This run uses the ASAP7 PDK with modified .lib files. The gates' delay, capacitance and power values were changed, so the results differ from those of the original ASAP7. The other PDK files (.lef, .gds, wire RC) are unchanged.

==> src/rtl/tile_loader.sv <==
// tile_loader: reads a contiguous DRAM byte run and streams it as MSB-first packed tiles (IDLE->FETCH->OUT->DONE).
// Optional TILE_LOADER_PREFETCH_EN adds a second buffer so the next tile is fetched while one waits in OUT.
module tile_loader #(
  parameter int TILE_WIDTH  = 256,
  parameter int ELEM_WIDTH  = 8,
  parameter int ADDR_WIDTH  = 24,
  parameter int LEN_WIDTH   = 20,
  parameter int MEM_LATENCY = 1
) (
  input  logic                  clk,
  input  logic                  rst,
  input  logic                  start,
  input  logic [ADDR_WIDTH-1:0] dram_addr,
  input  logic [LEN_WIDTH-1:0]  length,
  output logic                  busy,
  output logic                  mem_rd_en,
  output logic [ADDR_WIDTH-1:0] mem_addr,
  input  logic [7:0]            mem_rdata,
  output logic [TILE_WIDTH-1:0] tile_data,
  output logic                  tile_valid,
  input  logic                  tile_ready,
  output logic                  tile_last,
  output logic                  done
);
  localparam int NB = TILE_WIDTH / 8;
  localparam int EB = ELEM_WIDTH / 8;
  localparam int CW = LEN_WIDTH + $clog2(ELEM_WIDTH) + 1;
  localparam int IW = (NB > 1) ? $clog2(NB) : 1;
`ifdef TILE_LOADER_PREFETCH_EN
  localparam int MAX_PEND = 2;
`else
  localparam int MAX_PEND = 1;
`endif

  typedef enum logic [1:0] {IDLE, FETCH, OUT, DONE} state_t;
  state_t state, state_nxt;

  logic [ADDR_WIDTH-1:0] base_addr;
  logic [CW-1:0]         total_bytes, cur_base, next_base, out_base, g;
  logic [IW-1:0]         slot_cnt;
  logic                  iss_act, pad, tile_end, start_tile, handshake, active, cap_last;
  logic                  fbuf_full;
  logic [1:0]            pend;
  logic                  dl_v [MEM_LATENCY];
  logic                  dl_p [MEM_LATENCY];
  logic [IW-1:0]         dl_i [MEM_LATENCY];
  logic [TILE_WIDTH-1:0] fbuf, fbuf_nxt;

  assign active     = (state == FETCH) || (state == OUT);
  assign g          = cur_base + CW'(slot_cnt);
  assign pad        = (g >= total_bytes);
  assign tile_end   = iss_act && (slot_cnt == IW'(NB - 1));
  assign handshake  = tile_valid && tile_ready;
  // pend counts tiles whose fetch has started but which have not yet been handed off
  assign start_tile = active && (!iss_act || tile_end) && (next_base < total_bytes)
                      && ((int'(pend) - int'(handshake)) < MAX_PEND);

  assign mem_rd_en  = iss_act && !pad;
  assign mem_addr   = mem_rd_en ? (base_addr + ADDR_WIDTH'(g)) : '0;
  assign cap_last   = dl_v[MEM_LATENCY-1] && (dl_i[MEM_LATENCY-1] == IW'(NB - 1));

  assign busy       = (state != IDLE);
  assign tile_valid = (state == OUT);
  assign done       = (state == DONE);
  assign tile_last  = tile_valid && ((out_base + CW'(NB)) >= total_bytes);

  always_comb begin
    fbuf_nxt = fbuf;
    if (dl_v[MEM_LATENCY-1])
      fbuf_nxt[TILE_WIDTH-1-8*int'(dl_i[MEM_LATENCY-1]) -: 8] =
        dl_p[MEM_LATENCY-1] ? 8'h00 : mem_rdata;
  end

  always_comb begin
    state_nxt = state;
    case (state)
      IDLE:  if (start) state_nxt = (length == '0) ? DONE : FETCH;
      FETCH: if (cap_last) state_nxt = OUT;
      OUT: begin
        if (handshake) begin
          if (tile_last)                  state_nxt = DONE;
          else if (fbuf_full || cap_last) state_nxt = OUT;
          else                            state_nxt = FETCH;
        end
      end
      DONE:    state_nxt = IDLE;
      default: state_nxt = IDLE;
    endcase
  end

  always_ff @(posedge clk or posedge rst) begin
    if (rst) begin
      state       <= IDLE;
      base_addr   <= '0;
      total_bytes <= '0;
      cur_base    <= '0;
      next_base   <= '0;
      out_base    <= '0;
      slot_cnt    <= '0;
      iss_act     <= 1'b0;
      pend        <= '0;
      fbuf        <= '0;
      for (int k = 0; k < MEM_LATENCY; k++) begin
        dl_v[k] <= 1'b0;
        dl_p[k] <= 1'b0;
        dl_i[k] <= '0;
      end
    end else begin
      state   <= state_nxt;
      fbuf    <= fbuf_nxt;
      dl_v[0] <= iss_act;
      dl_p[0] <= pad;
      dl_i[0] <= slot_cnt;
      for (int k = 1; k < MEM_LATENCY; k++) begin
        dl_v[k] <= dl_v[k-1];
        dl_p[k] <= dl_p[k-1];
        dl_i[k] <= dl_i[k-1];
      end
      if (state == IDLE) begin
        if (start) begin
          base_addr   <= dram_addr;
          total_bytes <= CW'(length) * CW'(EB);
          cur_base    <= '0;
          next_base   <= CW'(NB);
          out_base    <= '0;
          slot_cnt    <= '0;
          iss_act     <= (length != '0);
          pend        <= (length != '0) ? 2'd1 : 2'd0;
        end
      end else begin
        if (start_tile) begin
          iss_act   <= 1'b1;
          slot_cnt  <= '0;
          cur_base  <= next_base;
          next_base <= next_base + CW'(NB);
        end else if (tile_end) begin
          iss_act  <= 1'b0;
          slot_cnt <= '0;
        end else if (iss_act) begin
          slot_cnt <= slot_cnt + IW'(1);
        end
        pend <= pend + (start_tile ? 2'd1 : 2'd0) - (handshake ? 2'd1 : 2'd0);
        if (handshake) out_base <= out_base + CW'(NB);
      end
    end
  end

`ifdef TILE_LOADER_PREFETCH_EN
  logic [TILE_WIDTH-1:0] obuf;

  // A tile completing while the output is still occupied parks in fbuf; no further slots
  // are issued until the output drains, so nothing overwrites it.
  always_ff @(posedge clk or posedge rst) begin
    if (rst) begin
      obuf      <= '0;
      fbuf_full <= 1'b0;
    end else if (cap_last && ((state == FETCH) || ((state == OUT) && handshake))) begin
      obuf <= fbuf_nxt;
    end else if (fbuf_full && handshake) begin
      obuf      <= fbuf;
      fbuf_full <= 1'b0;
    end else if (cap_last && (state == OUT)) begin
      fbuf_full <= 1'b1;
    end
  end

  assign tile_data = obuf;
`else
  assign fbuf_full = 1'b0;
  assign tile_data = fbuf;
`endif

endmodule

==> config.mk <==
export PLATFORM = asap7
export DESIGN_NAME = tile_loader
export DESIGN_NICKNAME = d
export VERILOG_FILES = /design/src/rtl/tile_loader.sv
export SDC_FILE = /design/constraint.sdc
export NUM_CORES = 1
export LEC_CHECK = 0
export BUFFER_PORTS_ARGS = -buffer_cell BUFx2_ASAP7_75t_R
export CAP_MARGIN = 20
export CELL_PAD_IN_SITES_DETAIL_PLACEMENT = 0
export CELL_PAD_IN_SITES_GLOBAL_PLACEMENT = 1
export CORE_AREA = 1.2 1.2 22.5 33.2
export CORNER = TC
export CTS_CLUSTER_DIAMETER = 40
export DETAILED_ROUTE_END_ITERATION = 12
export DIE_AREA = 0 0 23.7 34.4
export PLACE_DENSITY_LB_ADDON = 0.1
export RECOVER_POWER = 50
export SETUP_SLACK_MARGIN = 50.0
export SLEW_MARGIN = 20
export SYNTH_ARGS = -nofsm -noshare
export SYNTH_HDL_FRONTEND = slang
export SYNTH_SLANG_ARGS = --single-unit
export TC_NLDM_LIB_FILES = /design/modified/asap7sc7p5t_AO_RVT_TT_nldm_211120.lib /design/modified/asap7sc7p5t_INVBUF_RVT_TT_nldm_220122.lib /design/modified/asap7sc7p5t_OA_RVT_TT_nldm_211120.lib /design/modified/asap7sc7p5t_SIMPLE_RVT_TT_nldm_211120.lib /design/modified/asap7sc7p5t_SEQ_RVT_TT_nldm_220123.lib
export TNS_END_PERCENT = 10
==> constraint.sdc <==
# times in ps, capacitances in fF
create_clock -name clk -period 820 [get_ports clk]
set_input_delay 41 -clock clk [delete_from_list [all_inputs] [get_ports clk]]
set_output_delay 41 -clock clk [all_outputs]
set_load 0.5 [all_outputs]
==> asap7_excerpts/config.mk <==
# From asap7/config.mk (excerpt)
# A value set with ?= is a default, which the design's own settings replace.
export DONT_USE_CELLS          = *x1p*_ASAP7* *xp*_ASAP7*
export DONT_USE_CELLS          += SDF* ICG*
export IO_PLACER_H             ?= M4
export IO_PLACER_V             ?= M5
export PLACE_DENSITY ?= 0.60
export MIN_ROUTING_LAYER       ?= M2
export MIN_CLK_ROUTING_LAYER   ?= M4
export MAX_ROUTING_LAYER       ?= M7
==> asap7_excerpts/tech.lef <==
# From asap7/lef/asap7_tech_1x_201209.lef (excerpt)
LAYER M2
  TYPE ROUTING ;
  DIRECTION HORIZONTAL ;
  WIDTH 0.018 ;
  PITCH 0.045 0.036 ;
END M2
LAYER M3
  TYPE ROUTING ;
  DIRECTION VERTICAL ;
  PITCH 0.036 ;
  WIDTH 0.018 ;
END M3
LAYER M4
  TYPE ROUTING ;
  DIRECTION HORIZONTAL ;
  PITCH 0.048 ;
  WIDTH 0.024 ;
END M4
LAYER M5
  TYPE ROUTING ;
  DIRECTION VERTICAL ;
  PITCH 0.048 ;
  WIDTH 0.024 ;
END M5
LAYER M6
  TYPE ROUTING ;
  DIRECTION HORIZONTAL ;
  PITCH 0.064 ;
  WIDTH 0.032 ;
END M6
LAYER M7
  TYPE ROUTING ;
  DIRECTION VERTICAL ;
  PITCH 0.064 ;
  WIDTH 0.032 ;
  TYPE ROUTING ;
  DIRECTION VERTICAL ;
END M7
# From asap7/lef/asap7sc7p5t_28_R_1x_220121a.lef (excerpt)
SITE asap7sc7p5t
  CLASS CORE ;
  SIZE 0.054 BY 0.270 ;
END asap7sc7p5t
==> asap7_excerpts/setRC.tcl <==
# From asap7/setRC.tcl (excerpt)
# kohm/um and fF/um, for estimates until the routed wires are extracted.
set_layer_rc -layer M2 -resistance 4.62311E-02 -capacitance 1.84542E-01
set_layer_rc -layer M3 -resistance 3.63251E-02 -capacitance 1.53955E-01
set_layer_rc -layer M4 -resistance 2.03083E-02 -capacitance 1.89434E-01
set_layer_rc -layer M5 -resistance 1.93005E-02 -capacitance 1.71593E-01
set_layer_rc -layer M6 -resistance 1.18619E-02 -capacitance 1.76146E-01
set_layer_rc -layer M7 -resistance 1.25311E-02 -capacitance 1.47030E-01
set_wire_rc -signal -resistance 3.23151E-02 -capacitance 1.73323E-01
set_wire_rc -clock -resistance 5.13971E-02 -capacitance 1.44549E-01
==> asap7_excerpts/modified/cells.lib <==
/* modified .lib (not the original values) */
/* An excerpt, not the whole library; the values are the modified ones that the flow read. It holds,
   for a selection of cell families, the type with the most instances after synthesis of the first
   run. It also covers part of the worst setup path after synthesis of the first run. Delay tables
   are given for some arcs of that path, cut to the rows and columns near its slews and loads. Where
   several tables fit an arc's edges, the slowest sets its delay; tables that set no delay on this
   path are left out. Further tables are examples, with their first few index points only. All files
   have the units and conditions of the first. Everything else is left out. */
/* /design/modified/asap7sc7p5t_AO_RVT_TT_nldm_211120.lib (modified) */
library (asap7sc7p5t_AO_RVT_TT_nldm_211120) {
  delay_model : table_lookup;
  capacitive_load_unit (1,ff);
  leakage_power_unit : "1pW";
  time_unit : "1ps";
  voltage_unit : "1V";
  nom_voltage : 0.7;
  lu_table_template (delay_template_7x7_x1) {
    variable_1 : input_net_transition;
    variable_2 : total_output_net_capacitance;
  }
  power_lut_template (power_template_7x7_x1) {
    variable_1 : input_transition_time;
    variable_2 : total_output_net_capacitance;
  }
  cell (AO21x1_ASAP7_75t_R) {
    area : 0.08748;
    leakage_power () {
      value : 156.52;
    }
    pin (Y) {
      direction : output;
      function : "(A1 * A2) + (B)";
      max_capacitance : 46.08;
      internal_power () {
        related_pin : "B";
        when : "(!A1 * !A2)";
        rise_power (power_template_7x7_x1) {
          index_1 ("5, 10");
          index_2 ("0.72, 1.44");
          values ( \
            "0.0707504, 0.0735882", \
            "0.0678384, 0.0705159" \
          );
        }
      }
    }
    pin (A1) {
      direction : input;
      capacitance : 0.411459;
      rise_capacitance : 0.411459;
      fall_capacitance : 0.405134;
    }
    pin (A2) {
      direction : input;
      capacitance : 0.421815;
      rise_capacitance : 0.421815;
      fall_capacitance : 0.421511;
    }
    pin (B) {
      direction : input;
      capacitance : 0.422345;
      rise_capacitance : 0.417737;
      fall_capacitance : 0.422345;
    }
  }
  cell (AO221x1_ASAP7_75t_R) {
    area : 0.1458;
    pin (Y) {
      direction : output;
      function : "(A1 * A2) + (B1 * B2) + (C)";
      max_capacitance : 46.08;
      timing () {
        related_pin : "A2";
        timing_sense : positive_unate;
        timing_type : combinational;
        when : "(A1 * B1 * !B2 * !C)";
        cell_fall (delay_template_7x7_x1) {
          index_1 ("5, 10, 20");
          index_2 ("0.72, 1.44");
          values ( \
            "24.1383, 27.0646", \
            "25.2006, 28.1475", \
            "27.0272, 29.9781" \
          );
        }
      }
    }
    pin (A1) {
      direction : input;
      capacitance : 0.349213;
      rise_capacitance : 0.344042;
      fall_capacitance : 0.349213;
    }
    pin (A2) {
      direction : input;
      capacitance : 0.323828;
      rise_capacitance : 0.32219;
      fall_capacitance : 0.323828;
    }
    pin (B1) {
      direction : input;
      capacitance : 0.383199;
      rise_capacitance : 0.383057;
      fall_capacitance : 0.383199;
    }
    pin (B2) {
      direction : input;
      capacitance : 0.358866;
      rise_capacitance : 0.358866;
      fall_capacitance : 0.35476;
    }
    pin (C) {
      direction : input;
      capacitance : 0.356427;
      rise_capacitance : 0.351686;
      fall_capacitance : 0.356427;
    }
  }
}
/* /design/modified/asap7sc7p5t_INVBUF_RVT_TT_nldm_220122.lib (modified) */
library (asap7sc7p5t_INVBUF_RVT_TT_nldm_211120) {
  lu_table_template (delay_template_7x7_x1) {
    variable_1 : input_net_transition;
    variable_2 : total_output_net_capacitance;
  }
  cell (BUFx2_ASAP7_75t_R) {
    area : 0.0729;
    leakage_power () {
      value : 155.526;
    }
    pin (Y) {
      direction : output;
      function : "A";
      max_capacitance : 92.16;
    }
    pin (A) {
      direction : input;
      capacitance : 0.384681;
      rise_capacitance : 0.384681;
      fall_capacitance : 0.384646;
    }
  }
  cell (BUFx3_ASAP7_75t_R) {
    area : 0.08748;
    pin (Y) {
      direction : output;
      function : "A";
      max_capacitance : 92.16;
      timing () {
        related_pin : "A";
        timing_sense : positive_unate;
        timing_type : combinational;
        cell_fall (delay_template_7x7_x1) {
          index_1 ("5, 10, 20");
          index_2 ("1.44, 2.88, 5.76");
          values ( \
            "10.1501, 11.5087, 13.8015", \
            "11.1831, 12.5455, 14.8374", \
            "13.4337, 14.7842, 17.0634" \
          );
        }
      }
    }
    pin (A) {
      direction : input;
      capacitance : 0.453305;
      rise_capacitance : 0.453305;
      fall_capacitance : 0.453288;
    }
  }
  cell (INVx1_ASAP7_75t_R) {
    area : 0.04374;
    leakage_power () {
      value : 39.9039;
    }
    pin (Y) {
      direction : output;
      function : "!A";
      max_capacitance : 46.08;
      timing () {
        related_pin : "A";
        timing_sense : negative_unate;
        timing_type : combinational;
        cell_rise (delay_template_7x7_x1) {
          index_1 ("5, 10");
          index_2 ("0.72, 1.44, 2.88");
          values ( \
            "5.18036, 7.38094, 11.6816", \
            "6.52452, 8.71193, 12.9847" \
          );
        }
      }
    }
    pin (A) {
      direction : input;
      capacitance : 0.52074;
      rise_capacitance : 0.52074;
      fall_capacitance : 0.520503;
    }
  }
}
/* /design/modified/asap7sc7p5t_OA_RVT_TT_nldm_211120.lib (modified) */
library (asap7sc7p5t_OA_RVT_TT_nldm_211120) {
  lu_table_template (delay_template_7x7_x1) {
    variable_1 : input_net_transition;
    variable_2 : total_output_net_capacitance;
  }
  power_lut_template (power_template_7x7_x1) {
    variable_1 : input_transition_time;
    variable_2 : total_output_net_capacitance;
  }
  cell (OA21x2_ASAP7_75t_R) {
    area : 0.10206;
    leakage_power () {
      value : 147.592;
    }
    pin (Y) {
      direction : output;
      function : "(A1 * B) + (A2 * B)";
      max_capacitance : 92.16;
      timing () {
        related_pin : "A1";
        timing_sense : positive_unate;
        timing_type : combinational;
        cell_rise (delay_template_7x7_x1) {
          index_1 ("5, 10");
          index_2 ("1.44, 2.88");
          values ( \
            "16.6176, 19.523", \
            "17.8158, 20.7193" \
          );
        }
      }
      internal_power () {
        related_pin : "B";
        when : "(!A1 * A2)";
        rise_power (power_template_7x7_x1) {
          index_1 ("5, 10");
          index_2 ("1.44, 2.88");
          values ( \
            "0.180214, 0.188922", \
            "0.176372, 0.184818" \
          );
        }
      }
    }
    pin (A1) {
      direction : input;
      capacitance : 0.432654;
      rise_capacitance : 0.426773;
      fall_capacitance : 0.432654;
    }
    pin (A2) {
      direction : input;
      capacitance : 0.456215;
      rise_capacitance : 0.455461;
      fall_capacitance : 0.456215;
    }
    pin (B) {
      direction : input;
      capacitance : 0.44667;
      rise_capacitance : 0.44667;
      fall_capacitance : 0.440787;
    }
  }
}
/* /design/modified/asap7sc7p5t_SIMPLE_RVT_TT_nldm_211120.lib (modified) */
library (asap7sc7p5t_SIMPLE_RVT_TT_nldm_211120) {
  lu_table_template (delay_template_7x7_x1) {
    variable_1 : input_net_transition;
    variable_2 : total_output_net_capacitance;
  }
  cell (AND2x2_ASAP7_75t_R) {
    area : 0.08748;
    pin (Y) {
      direction : output;
      function : "(A * B)";
      max_capacitance : 92.16;
      timing () {
        related_pin : "B";
        timing_sense : positive_unate;
        timing_type : combinational;
        cell_fall (delay_template_7x7_x1) {
          index_1 ("5, 10");
          index_2 ("1.44, 2.88");
          values ( \
            "19.3878, 22.5441", \
            "21.1119, 24.2857" \
          );
        }
      }
    }
    pin (A) {
      direction : input;
      capacitance : 0.492993;
      rise_capacitance : 0.492993;
      fall_capacitance : 0.479505;
    }
    pin (B) {
      direction : input;
      capacitance : 0.536848;
      rise_capacitance : 0.536546;
      fall_capacitance : 0.536848;
    }
  }
  cell (AND3x1_ASAP7_75t_R) {
    area : 0.08748;
    leakage_power () {
      value : 72.5472;
    }
    pin (Y) {
      direction : output;
      function : "(A * B * C)";
      max_capacitance : 46.08;
    }
    pin (A) {
      direction : input;
      capacitance : 0.60155;
      rise_capacitance : 0.600884;
      fall_capacitance : 0.60155;
    }
    pin (B) {
      direction : input;
      capacitance : 0.564075;
      rise_capacitance : 0.564075;
      fall_capacitance : 0.551923;
    }
    pin (C) {
      direction : input;
      capacitance : 0.563336;
      rise_capacitance : 0.563336;
      fall_capacitance : 0.550063;
    }
  }
  cell (MAJx2_ASAP7_75t_R) {
    area : 0.13122;
    leakage_power () {
      value : 153.38;
    }
    pin (Y) {
      direction : output;
      function : "(A * B) + (A * C) + (B * C)";
      max_capacitance : 92.16;
      timing () {
        related_pin : "A";
        timing_sense : positive_unate;
        timing_type : combinational;
        cell_rise (delay_template_7x7_x1) {
          index_1 ("5, 10, 20");
          index_2 ("1.44, 2.88");
          values ( \
            "19.1897, 22.5949", \
            "20.496, 23.8944", \
            "23.3604, 26.7455" \
          );
        }
      }
    }
    pin (A) {
      direction : input;
      capacitance : 0.436261;
      rise_capacitance : 0.435995;
      fall_capacitance : 0.436261;
    }
    pin (B) {
      direction : input;
      capacitance : 0.823228;
      rise_capacitance : 0.816702;
      fall_capacitance : 0.823228;
    }
    pin (C) {
      direction : input;
      capacitance : 0.700077;
      rise_capacitance : 0.700077;
      fall_capacitance : 0.69947;
    }
  }
  cell (NAND2x1_ASAP7_75t_R) {
    area : 0.08748;
    leakage_power () {
      value : 68.4266;
    }
    pin (Y) {
      direction : output;
      function : "(!A) + (!B)";
      max_capacitance : 46.08;
      timing () {
        related_pin : "A";
        timing_sense : negative_unate;
        timing_type : combinational;
        cell_rise (delay_template_7x7_x1) {
          index_1 ("5, 10");
          index_2 ("0.72, 1.44");
          values ( \
            "5.91495, 7.60454", \
            "6.89272, 8.63778" \
          );
        }
      }
    }
    pin (A) {
      direction : input;
      capacitance : 0.782245;
      rise_capacitance : 0.782245;
      fall_capacitance : 0.753637;
    }
    pin (B) {
      direction : input;
      capacitance : 0.782361;
      rise_capacitance : 0.781186;
      fall_capacitance : 0.782361;
    }
  }
  cell (NOR2x1_ASAP7_75t_R) {
    area : 0.08748;
    leakage_power () {
      value : 51.6996;
    }
    pin (Y) {
      direction : output;
      function : "(!A * !B)";
      max_capacitance : 46.08;
      timing () {
        related_pin : "A";
        timing_sense : negative_unate;
        timing_type : combinational;
        cell_rise (delay_template_7x7_x1) {
          index_1 ("5, 10");
          index_2 ("0.72, 1.44, 2.88");
          values ( \
            "8.64141, 11.2537, 16.3999", \
            "10.0414, 12.6743, 17.8473" \
          );
        }
      }
    }
    pin (A) {
      direction : input;
      capacitance : 0.971319;
      rise_capacitance : 0.934831;
      fall_capacitance : 0.971319;
    }
    pin (B) {
      direction : input;
      capacitance : 0.986665;
      rise_capacitance : 0.986665;
      fall_capacitance : 0.984269;
    }
  }
  cell (OR2x2_ASAP7_75t_R) {
    area : 0.08748;
    leakage_power () {
      value : 111.138;
    }
    pin (Y) {
      direction : output;
      function : "(A) + (B)";
      max_capacitance : 92.16;
    }
    pin (A) {
      direction : input;
      capacitance : 0.46618;
      rise_capacitance : 0.455821;
      fall_capacitance : 0.46618;
    }
    pin (B) {
      direction : input;
      capacitance : 0.479103;
      rise_capacitance : 0.479103;
      fall_capacitance : 0.477994;
    }
  }
  cell (OR3x1_ASAP7_75t_R) {
    area : 0.08748;
    pin (Y) {
      direction : output;
      function : "(A) + (B) + (C)";
      max_capacitance : 46.08;
      timing () {
        related_pin : "B";
        timing_sense : positive_unate;
        timing_type : combinational;
        cell_fall (delay_template_7x7_x1) {
          index_1 ("5, 10");
          index_2 ("2.88, 5.76, 11.52");
          values ( \
            "32.1439, 41.1005, 57.7179", \
            "33.1418, 42.0966, 58.7301" \
          );
        }
      }
    }
    pin (A) {
      direction : input;
      capacitance : 0.544188;
      rise_capacitance : 0.544188;
      fall_capacitance : 0.542259;
    }
    pin (B) {
      direction : input;
      capacitance : 0.508817;
      rise_capacitance : 0.498404;
      fall_capacitance : 0.508817;
    }
    pin (C) {
      direction : input;
      capacitance : 0.50908;
      rise_capacitance : 0.497695;
      fall_capacitance : 0.50908;
    }
  }
  cell (OR5x1_ASAP7_75t_R) {
    area : 0.11664;
    pin (Y) {
      direction : output;
      function : "(A) + (B) + (C) + (D) + (E)";
      max_capacitance : 46.08;
      timing () {
        related_pin : "C";
        timing_sense : positive_unate;
        timing_type : combinational;
        cell_fall (delay_template_7x7_x1) {
          index_1 ("5, 10, 20");
          index_2 ("0.72, 1.44");
          values ( \
            "37.4403, 41.3903", \
            "38.3946, 42.3293", \
            "40.1608, 44.108" \
          );
        }
      }
    }
    pin (A) {
      direction : input;
      capacitance : 0.475328;
      rise_capacitance : 0.475328;
      fall_capacitance : 0.474073;
    }
    pin (B) {
      direction : input;
      capacitance : 0.432094;
      rise_capacitance : 0.421504;
      fall_capacitance : 0.432094;
    }
    pin (C) {
      direction : input;
      capacitance : 0.430566;
      rise_capacitance : 0.419672;
      fall_capacitance : 0.430566;
    }
    pin (D) {
      direction : input;
      capacitance : 0.431145;
      rise_capacitance : 0.420478;
      fall_capacitance : 0.431145;
    }
    pin (E) {
      direction : input;
      capacitance : 0.465468;
      rise_capacitance : 0.454028;
      fall_capacitance : 0.465468;
    }
  }
  cell (TIEHIx1_ASAP7_75t_R) {
    area : 0.04374;
    leakage_power () {
      value : 0.876833;
    }
    pin (H) {
      direction : output;
      function : "1";
    }
  }
  cell (XNOR2x2_ASAP7_75t_R) {
    area : 0.16038;
    leakage_power () {
      value : 293.306;
    }
    pin (Y) {
      direction : output;
      function : "(A * B) + (!A * !B)";
      max_capacitance : 92.16;
      timing () {
        related_pin : "A";
        timing_sense : positive_unate;
        timing_type : combinational;
        when : "B";
        cell_rise (delay_template_7x7_x1) {
          index_1 ("5, 10, 20");
          index_2 ("1.44, 2.88");
          values ( \
            "13.8533, 16.1913", \
            "14.5838, 16.9214", \
            "16.006, 18.3359" \
          );
        }
      }
    }
    pin (A) {
      direction : input;
      capacitance : 0.758671;
      rise_capacitance : 0.755347;
      fall_capacitance : 0.758671;
    }
    pin (B) {
      direction : input;
      capacitance : 0.733471;
      rise_capacitance : 0.733471;
      fall_capacitance : 0.651901;
    }
  }
}
/* /design/modified/asap7sc7p5t_SEQ_RVT_TT_nldm_220123.lib (modified) */
library (asap7sc7p5t_SEQ_RVT_TT_nldm_220123) {
  lu_table_template (delay_template_7x7) {
    variable_1 : input_net_transition;
    variable_2 : total_output_net_capacitance;
  }
  power_lut_template (passive_power_template_7x1) {
    variable_1 : input_transition_time;
  }
  cell (DFFASRHQNx1_ASAP7_75t_R) {
    area : 0.37908;
    leakage_power () {
      value : 291.441;
    }
    pin (QN) {
      direction : output;
      function : "IQN";
      max_capacitance : 46.08;
      timing () {
        related_pin : "CLK";
        timing_sense : non_unate;
        timing_type : rising_edge;
        cell_fall (delay_template_7x7) {
          index_1 ("5, 10, 20");
          index_2 ("0.72, 1.44, 2.88");
          values ( \
            "40.2836, 44.7624, 51.7564", \
            "41.6014, 46.0906, 53.088", \
            "44.1866, 48.677, 55.6758" \
          );
        }
      }
    }
    pin (CLK) {
      direction : input;
      capacitance : 0.342545;
      rise_capacitance : 0.342545;
      fall_capacitance : 0.341211;
      internal_power () {
        when : "(!D * !RESETN * !SETN * !QN)";
        rise_power (passive_power_template_7x1) {
          index_1 ("5, 10, 20");
          values ( \
            "0.226962, 0.224492, 0.220344" \
          );
        }
      }
    }
    pin (D) {
      direction : input;
      capacitance : 0.415642;
      rise_capacitance : 0.415642;
      fall_capacitance : 0.413479;
    }
    pin (RESETN) {
      direction : input;
      capacitance : 0.547445;
      rise_capacitance : 0.547445;
      fall_capacitance : 0.54562;
    }
    pin (SETN) {
      direction : input;
      capacitance : 0.798793;
      rise_capacitance : 0.797158;
      fall_capacitance : 0.798793;
    }
    ff (IQN,IQNN) {
      clear : "!SETN";
      clocked_on : "CLK";
      next_state : "!D";
      preset : "!RESETN";
    }
  }
}
Results with the modified .lib:
Word-level counts from Yosys, hierarchy flattened
Cells that the tools add are included.

word-level totals
  output and inout port bits = 285
  flip-flop bits (word level) = 389
  input bits = 56

operators by class
  magnitude comparators = 4
  reductions and logical operators = 26
  eq/ne operators = 8
  muxes and demuxes = 32
  add/subtract/negate cells = 10
  shift-type cells = 2

operator list
  cell                                                                       number
  8-bit by 33-bit variable shift with 263-bit output (first input constant)  1
  8-bit by 33-bit indexed part select with 263-bit output                    1
  256-bit bitwise mux                                                        1
  24-bit 2-to-1 mux                                                          9
  24-bit by 6-bit adder with 24-bit output (second input constant)           2
  24-bit by 20-bit greater-or-equal comparator with 1-bit output             2
  9-bit negator with 33-bit output                                           1
  5-bit 2-to-1 mux                                                           5
  24-bit adder                                                               1
  24-bit by 5-bit adder with 24-bit output                                   1
  24-bit by 20-bit less-than comparator with 1-bit output                    1
  20-bit zero test                                                           1
  20-bit nonzero test                                                        1
  2-bit 2-to-1 mux                                                           8
  5-bit equality test (second input constant)                                2
  2-bit AND reduction                                                        5
  8-bit by 8-bit subtractor with 9-bit output (first input constant)         1
  1-bit logical AND                                                          8
  8-bit 2-to-1 mux                                                           1
  2-bit one-hot mux with 4 select lines                                      1
  1-bit 2-to-1 mux                                                           7
  2-bit nonzero test                                                         3
  5-bit by 1-bit adder with 5-bit output (second input constant)             1
  2-bit equality test (second input constant)                                2
  13 further kinds                                                           16

Logic depth before layout (Yosys ltp)
Gate-level depths: netlist of the first run.

  word-level depth = 10
  mapped depth = 15
  depth with buffers taken out = 14

Worst setup path after synthesis of the first run
OpenSTA, ideal clock, no wires.

  path kind = register to output
  from = reg out_base[7]
  to = out tile_last
  data arrival time = 341.7 ps
  path buffers = 2
  cell stages (with the launch flop) = 12
  path slack = 437.3 ps
  cells stage by stage = DFFASRHQNx1 BUFx4f OR5x1 BUFx3 OR3x1 OR5x1 OR3x1 OR2x2 OR3x1 AO221x1 OR2x2 AND2x2

on the way
  word-level cells in the longest chain between the ends = 3

ends and longest elaborated chain
  element                                                         line  text
  start: declaration                                              39    logic [CW-1:0] total_bytes, cur_base, next_base, out_base, g;
  start signal: assignment                                        143   if (handshake) out_base <= out_base + CW'(NB);
  24-bit by 6-bit adder with 24-bit output                        65    assign tile_last = tile_valid && ((out_base + CW'(NB)) >= total_bytes);
  24-bit by 20-bit greater-or-equal comparator with 1-bit output  65
  1-bit logical AND                                               65
  end: declaration                                                22    output logic tile_last,

Every way passes these cells.

Worst setup path after layout of the first run
  from = reg out_base[5]
  to = out tile_last

Same word-level chain as after synthesis.

Cells and area after synthesis of the first run, for the excerpt's cell types
instances and area
  cell              number  total area (um^2)
  DFFASRHQNx1       374     141.776
  INVx1             343     15.003
  BUFx2             292     21.287
  AO21x1            290     25.369
  OA21x2            223     22.759
  NAND2x1           137     11.985
  NOR2x1            103     9.010
  AND3x1            91      7.961
  AND2x2            56      4.899
  XNOR2x2           46      7.377
  OR2x2             41      3.587
  OR3x1             31      2.712
  MAJx2             24      3.149
  OR5x1             11      1.283
  AO221x1           7       1.021
  BUFx3             2       0.175
  TIEHIx1           1       0.044
  other types (19)  166     21.462
  all cells         2,238   300.858

Slew, load and delay along the worst setup path after synthesis of the first run
OpenSTA, ideal clock, no wires.

start of the path
  path kind = register to output
  launch clock arrival = 0.0 ps

arcs
  cell         pins       transitions   input transition (ps)  fanout  load (fF)  cell delay (ps)
  DFFASRHQNx1  CLK to QN  rise to fall  0.0                    1       0.72       39.0
  BUFx4f       A to Y     fall to fall  16.3                   8       4.43       14.2
  OR5x1        C to Y     fall to fall  7.4                    1       0.45       36.4
  BUFx3        A to Y     fall to fall  12.3                   8       4.14       14.1
  OR3x1        B to Y     fall to fall  8.6                    6       3.42       34.5
  OR5x1        D to Y     fall to fall  25.7                   6       3.66       55.6
  OR3x1        C to Y     fall to fall  31.8                   3       1.64       32.9
  OR2x2        B to Y     fall to fall  16.0                   5       2.94       25.7
  OR3x1        C to Y     fall to fall  14.3                   1       0.32       24.3
  AO221x1      A2 to Y    fall to fall  8.2                    2       1.00       26.0
  OR2x2        B to Y     fall to fall  11.6                   2       0.99       20.5
  AND2x2       B to Y     fall to fall  8.5                    1       0.50       18.5

end of the path
  data arrival time = 341.7 ps
  required time = 779.0 ps
  path slack = 437.3 ps

Results with the modified .lib:
==> metrics.md, run 1 <==
| Metric | Value |
|---|---|
| Status | `finished, violations left` |
| Failing checks | `max-capacitance violations, max-slew violations` |
| Hpwl dp | `5620 um` |
| Setup TNS | `0 ps` |
| GP Congestion | `around 0.6` |
| Synth top area cells | `DFFASRHQNx1 47%, AO21x1 8.4%, OA21x2 7.6%, BUFx2 7.1%, INVx1 5.0%` |
| CP Launch Type | `flip-flop` |
| Largest net degree at the start of global routing | `about 150` |
| Crit Path Class | `reg2out` |
| Routed WL | `about 8000 um` |
| Register area | `~140 um2` |
| Slew HR | `-7.95%` |
| Yosys top cell area share | `a little under half` |
| Initial DRC Count | `534` |
| Fillcell total | `about 3600` |
| CTS max path bufs | `3` |
| Element type at the critical path end | `output pin` |
| Nets | `2765` |
| Worst hold path class | `in2reg` |
| CTS tree | `built` |
| Worst skew pair latency | `54 ps` |
| Final Hold Fails | `0` |
| Syn-to-layout area delta | `12.6%` |
| Static Leakage | `259 nW` |
| Mapped cell area | `between 300 and 400 um2` |
| Maxcap violations | `1` |
| CTS HTree Levels | `1` |
| Post-layout util | `50.5%` |
| Max Fanout on Critical Path | `11` |
| Total global-route track usage | `11.1%` |
| Final setup viols | `0` |
| Ys Warns | `1` |
| WL M3 | `about 4100 um` |
| Finished Cell Area | `339 um2` |
| Max frequency | `2010 MHz` |
| Num CTS Buffers | `24` |
| Clock Tree Root | `BUFx8` |
| Vias in the first global route | `about 19000` |
| Fin cells | `slightly below 3000` |
| Avg Cell Area, Syn | `between 0.1 and 0.15 um2` |
| RSZ-0062 raised after global routing | `false` |
| Main flop type after synthesis | `DFFASRHQNx1` |
| Dpl cells | `between 2000 and 3000` |
| DR WL M4 | `approximately 730 um` |
| Drc violations | `0` |
| Synth cell count leaders | `374 x DFFASRHQNx1, 343 x INVx1, 292 x BUFx2, 290 x AO21x1, 223 x OA21x2` |
| Starting Density | `about 45%` |
| Grt ovf | `0` |
| DIE AREA | `roughly 800 um2` |
| First-pass GRT wire length | `~11000 um` |
| PD cells | `roughly 4700 nW/um2` |
| Chip height | `34.4 um` |
| Port Buffer Count | `between 300 and 400` |
| Most frequent cell after synthesis | `DFFASRHQNx1` |
| Antenna cell count | `0` |
| Max IR drop VDD | `approximately 2.2 mV` |
| Fin crit share | `60.8%` |
| Post-placement cell area | `328 um2` |
| Max Slew Vio Count | `about 150` |
| DRT antenna net count | `0` |
| FFs w/ async S/R, synth | `100%` |
| # rows | `around 120` |
| Multi-input gate area | `~120 um2` |
| Worst-Margin Slew | `roughly 350 ps` |
| Final min period | `~500 ps` |
| M2 wire length | `approximately 2800 um` |
| Syn Inst Count | `roughly 2200` |
| Vias | `21479` |
| Via density | `7.27` |
| CTS clk-pin slew, worst paths | `around 8.7 ps` |
| Synth area leader | `DFFASRHQNx1` |
| Die Wd | `between 20 and 25 um` |
| IO Count | `~340` |
| Postcts setup bufs | `0` |
| Core area | `about 670 um2` |
| Share of layout cells above drive strength 1 | `about 31%` |
| DR pass1 iterations | `6` |
| Synth cell types | `36` |
| CP arrival | `457 ps` |
| Number of synthesized register bits | `about 370` |
| Register area share after synthesis | `47.1%` |
| Clk sinks | `around 370` |
| Top Metal Used | `M5` |
| Fin Hold WS | `around 5 ps` |
| Worst Skew | `around 7 ps` |
| Routed len/inst | `roughly 2.7 um` |
| CP Data Required Time | `roughly 780 ps` |
## path summary, 6_finish.rpt
kind	startpoint	to	slack, ps	depth (start not counted)
max in group asynchronous	rst	base_addr[3]	546	6
worst max register to register	state[1]	next_base[11]	373	7
worst max-delay path	out_base[5]	tile_last	322	10
worst min-delay path	dram_addr[4]	base_addr[4]	5	2
min in group asynchronous	rst	base_addr[22]	6	4
worst min register to register	next_base[23]	next_base[23]	46	1
## critical path: stages, from the launching register on
cell,delay [ps]
DFFASRHQNx1,69
OR5x1,63
OR3x1,44
OR5x1,59
OR3x1,36
OR2x2,28
OR3x1,25
AO221x1,28
OR2x2,22
AND2x2,19
BUFx2,11
## metrics by stage
stage	total power, W	setup WS, ps
3_5_place_dp	0.00123	379
2_1_floorplan	0.00111	201
3_3_place_gp	0.00123	384
5_1_grt	0.00165	307
6_report	0.00159	322
4_1_cts	0.00159	321
## area by class of cell
class / count / area share (%)
clock buffer: 31 / 2.51
clock inverter: 9 / 0.267
inverter: 343 / 4.43
multi-input combinational: 1224 / 36.1
sequential: 374 / 41.9
tap: 234 / 2.01
tie: 374 / 4.83
timing repair buffer: 365 / 7.96
## flip-flops by register name, indices dropped and copies added, names as in the netlist, 5 cells and up
name	cells
total_bytes	20
slot_cnt	5
base_addr	24
dl_i	5
cur_base	19
out_base	19
next_base	19
tile_data	256
## kinds of logic (layout without fill, tap and decap cells)
| family | count (synthesis) | count (layout) | share of synthesized area (%) |
|---|---|---|---|
| other | 1 | 374 | 0.0145 |
| and+or+nand+nor | 498 | 498 | 14.7 |
| DFF | 374 | 374 | 47.1 |
| AOI/OAI and AO/OA | 632 | 632 | 21.1 |
| buffers and inverters | 639 | 748 | 12.2 |
| adders and majority gates | 27 | 27 | 1.25 |
| xor gates and xnor gates | 67 | 67 | 3.57 |
## layer usage
metal	vias up	GRT usage, %
M1	7620	-
M2	12362	25.1
M3	1301	24.6
M4	196	2.25
M5	0	1.82
M6	0	0
M7	-	0
## where the power goes
| part | leakage, nW | switching, W | internal (W) |
|---|---|---|---|
| Combinational | 186 | 0.000318 | 0.000374 |
| Clock | 15.7 | 0.000160 | 0.000196 |
| Sequential | 57.4 | 0.0000958 | 0.000442 |
| Total | 259 | 0.000573 | 0.00101 |
## timing repair
| action | 4_1_cts | 5_1_grt |
|---|---|---|
| hold buffers | 11 | 2 |
| resized for setup | 0 | 0 |
| endpoints found under the hold margin | 11 | 3 |
## cell usage in the layout, fill, tap and decap left out, types with 56 or more instances in the layout
cell         instances
AND2x2              56
AND3x1              91
AO21x1             290
BUFx2              360
DFFASRHQNx1        374
INVx1              343
NAND2x1            137
NOR2x1             103
OA21x2             223
TIEHIx1            374
No activity file was read; power rests on OpenSTA's default activity.
==> run 2: changes to the inputs <==
--- a/config.mk
+++ b/config.mk
@@ -5,15 +5,16 @@
 export SDC_FILE = /design/constraint.sdc
 export NUM_CORES = 1
 export LEC_CHECK = 0
+export ABC_AREA = 1
 export BUFFER_PORTS_ARGS = -buffer_cell BUFx2_ASAP7_75t_R
 export CAP_MARGIN = 20
 export CELL_PAD_IN_SITES_DETAIL_PLACEMENT = 0
 export CELL_PAD_IN_SITES_GLOBAL_PLACEMENT = 1
-export CORE_AREA = 1.2 1.2 22.5 33.2
+export CORE_AREA = 1.2 1.2 23.7 35
 export CORNER = TC
 export CTS_CLUSTER_DIAMETER = 40
 export DETAILED_ROUTE_END_ITERATION = 12
-export DIE_AREA = 0 0 23.7 34.4
+export DIE_AREA = 0 0 24.9 36.2
 export PLACE_DENSITY_LB_ADDON = 0.1
 export RECOVER_POWER = 50
 export SETUP_SLACK_MARGIN = 50.0
==> constraint.sdc (replaced) <==
# times in ps, capacitances in fF
create_clock -name clk -period 400 [get_ports clk]
set_input_delay 20 -clock clk [delete_from_list [all_inputs] [get_ports clk]]
set_output_delay 20 -clock clk [all_outputs]
set_load 0.5 [all_outputs]
Results with the modified .lib:
==> metrics.md, run 2 <==
| Metric | Value |
|---|---|
| Status | `finished clean` |
| Port Buffer Count | `340` |
| First-pass GRT wire length | `roughly 11000 um` |
| Post-placement cell area | `approximately 340 um2` |
| Main flop type after synthesis | `DFFASRHQNx1` |
| Routed WL | `~7800 um` |
| Yosys top cell area share | `between 40 and 50%` |
| Multi-input gate area | `approximately 120 um2` |
| CTS clk-pin slew, worst paths | `between 9 and 10 ps` |
| Worst Hold End | `out_base[20]` |
| Mapped cell area | `314 um2` |
| R2R depth | `12` |
| Total global-route track usage | `between 10% and 20%` |
| Hpwl dp | `around 6000 um` |
| CP max-delay cell | `DFFASRHQNx1` |
| Syn-to-layout area delta | `12.1%` |
| Drc violations | `0` |
| # rows | `124` |
| Nets | `2940` |
| Syn Inst Count | `about 2400` |
| Worst hold path class | `in2reg` |
| Cells along the critical path | `INVx1 > NAND2x1 > FAx1 > INVx1 > FAx1 > INVx1 > FAx1 > AO21x2 > NAND3x1 > NAND2x1 > INVx1 > OAI21x1 > INVx1 > OAI21x1 > XOR2x2 > NAND2x1 > INVx1 > BUFx2` |
| Max Fanout on Critical Path | `4` |
| FF-to-FF End | `cur_base[13]` |
| Crit path largest cell delay | `about 45 ps` |
| Share of layout cells above drive strength 1 | `~24%` |
| Hold Path Cell Cnt | `4` |
| M2 Track Usage GR | `21.2%` |
| GP Congestion | `approximately 0.56` |
| Via density | `just under 7` |
| Num CTS Buffers | `24` |
| Crit Path Class | `reg2out` |
| Fillcell total | `a little over 4000` |
| Number of synthesized register bits | `around 370` |
| DRT antenna net count | `0` |
| Register area share after synthesis | `~45%` |
| DR pass1 iterations | `4` |
| FF-to-FF setup slack | `about 110 ps` |
| Max Slew Vio Count | `0` |
| Reg-to-reg critical path startpoint | `state[1]` |
| Setup TNS | `0 ps` |
| Dpl cells | `3025` |
| Commonest cells after routing, fill and taps aside | `479 x INVx1, 423 x BUFx2, 374 x DFFASRHQNx1, 374 x TIEHIx1, 341 x NAND2x1` |
| Final Hold Fails | `0` |
| Register area | `approximately 140 um2` |
| Fin crit share | `85.4%` |
| CP most frequent cell | `INVx1` |
| CTS tree | `built` |
| Largest net degree at the start of global routing | `between 80 and 90` |
| Die Wd | `between 20 and 25 um` |
| Max frequency | `2930 MHz` |
| Core area | `around 750 um2` |
| Synth cell types | `42` |
| Worst Skew | `~5.7 ps` |
| Max reg flops | `between 200 and 300` |
| Starting Density | `a little over two fifths` |
| Antenna cell count | `0` |
| Finished Cell Area | `~350 um2` |
| Routed len/inst | `2.49 um` |
| CP Data Required Time | `~380 ps` |
| Final min period | `roughly 340 ps` |
| Clk sinks | `between 300 and 400` |
| Initial DRC Count | `~470` |
| M4 usage | `2.03%` |
| Avg Cell Area, Syn | `around 0.13 um2` |
| CTS max path bufs | `3` |
| FFs w/ async S/R, synth | `100%` |
| Clock Tree Root | `BUFx8` |
| PD cells | `3750 nW/um2` |
| DIE AREA | `about 900 um2` |
| Static Leakage | `roughly 280 nW` |
| Synth cell count leaders | `478 x INVx1, 374 x DFFASRHQNx1, 343 x BUFx2, 341 x NAND2x1, 155 x AO21x1` |
| M3 usage | `23.6%` |
| Ys Warns | `1` |
| RSZ-0062 raised after global routing | `true` |
| Slew HR | `under 10%` |
| CP arrival | `between 300 and 400 ps` |
| Fin cells | `3146` |
| Worst skew pair latency | `~53 ps` |
| IO Count | `~340` |
| Max IR drop VDD | `~2.1 mV` |
| CP Launch Type | `flip-flop` |
| Vias in the first global route | `between 15000 and 20000` |
| Synth area leader | `DFFASRHQNx1` |
| Commonest non-fill, non-tap cell in the layout | `INVx1` |
| Most frequent cell after synthesis | `INVx1` |
| Worst-Margin Slew | `314 ps` |
| Synth top area cells | `DFFASRHQNx1 45%, NAND2x1 9.5%, BUFx2 8.0%, INVx1 6.7%, AO21x1 4.3%` |
| Element type at the critical path end | `output pin` |
| Chip height | `36.2 um` |
| Final setup viols | `0` |
| CTS HTree Levels | `1` |
| Hold path startpoint | `tile_ready` |
| Grt ovf | `0` |
| Busiest layer in global routing | `M3` |
| Vias | `approximately 21000` |
| Maxcap violations | `0` |
## run 2: changes by cell type after synthesis, sizes merged, moves of 23 or more
cell / before / now
XOR2: 21 / 45
AO32: 14 / 74
OR2: 41 / 4
XNOR2: 46 / 14
AO22: 11 / 74
AND3: 91 / 2
NAND2: 137 / 346
AO21: 290 / 155
NOR2: 103 / 153
OA21: 223 / 78
INV: 343 / 499
NAND3: 0 / 52
OA211: 25 / 2
BUF: 296 / 359
## run 2: report_power, final
group           total, W  internal (W)  switching (W)
registers       0.000542      0.000542              0
logic          0.0000579     0.0000139      0.0000438
clock network   0.000721      0.000392       0.000329
total            0.00132      0.000947       0.000373
## run 2: worst max-delay path by stage
stage | start | to
6_report | slot_cnt[0] | mem_addr[20]
2_1_floorplan | rst | base_addr[0]
4_1_cts | slot_cnt[0] | mem_addr[20]
3_5_place_dp | slot_cnt[0] | mem_addr[16]
3_3_place_gp | slot_cnt[0] | mem_addr[16]
5_1_grt | slot_cnt[0] | mem_addr[20]
## run 2: cells by family after synthesis
logic type / Yosys count / synth area share, %
flops: 374 / 45.1
fa+ha+maj: 9 / 0.446
simple gates: 634 / 19.5
other cells: 1 / 0.0139
xor+xnor: 59 / 3.04
compound gates: 470 / 16.3
buf+inv: 858 / 15.6
## run 2: per-stage QoR
step                worst slack (ps)  total power (W)  hold WS [ps]  utilization, %
floorplan                       97.5         0.000583          27.4               -
global placement                82.6         0.000599          30.9            45.0
detailed placement              79.5         0.000600          31.6            45.0
CTS                             50.6          0.00133         0.411            46.9
global route                    41.8          0.00137         0.320            46.9
finish                          58.4          0.00132          3.47            46.9
## run 2: final cells by class
type                    instances  share of cell area, %
multi-input cells            1172                   35.0
clock inverters                 9                  0.199
repair buffers                436                   9.10
tie cells                     374                   4.65
flip-flops and latches        374                   40.3
inverters                     499                   6.29
well taps                     248                   2.05
clock buffers                  34                   2.40
## run 2: critical path, delay by kind of cell, from the launching register on
kind | cells | cell delay, ps
simple gates | 4 | 27
compound gates | 3 | 45
fa+ha+maj | 3 | 60
flops | 1 | 45
buf+inv | 7 | 74
xor+xnor | 1 | 17
## run 2: repair_timing
item,CTS,global route
endpoints found under the setup margin,7,5
hold endpoints to repair,100,2
resized for setup,2,1
pin swaps,1,2
setup buffers,2,3
hold buffers,71,2
## run 2: layer usage
layer	share of wire (%)	routed length, um
M4	7.8	614
M3	54	4250
M2	35	2730
M5	2.9	226
M6	0	0
M7	0	0
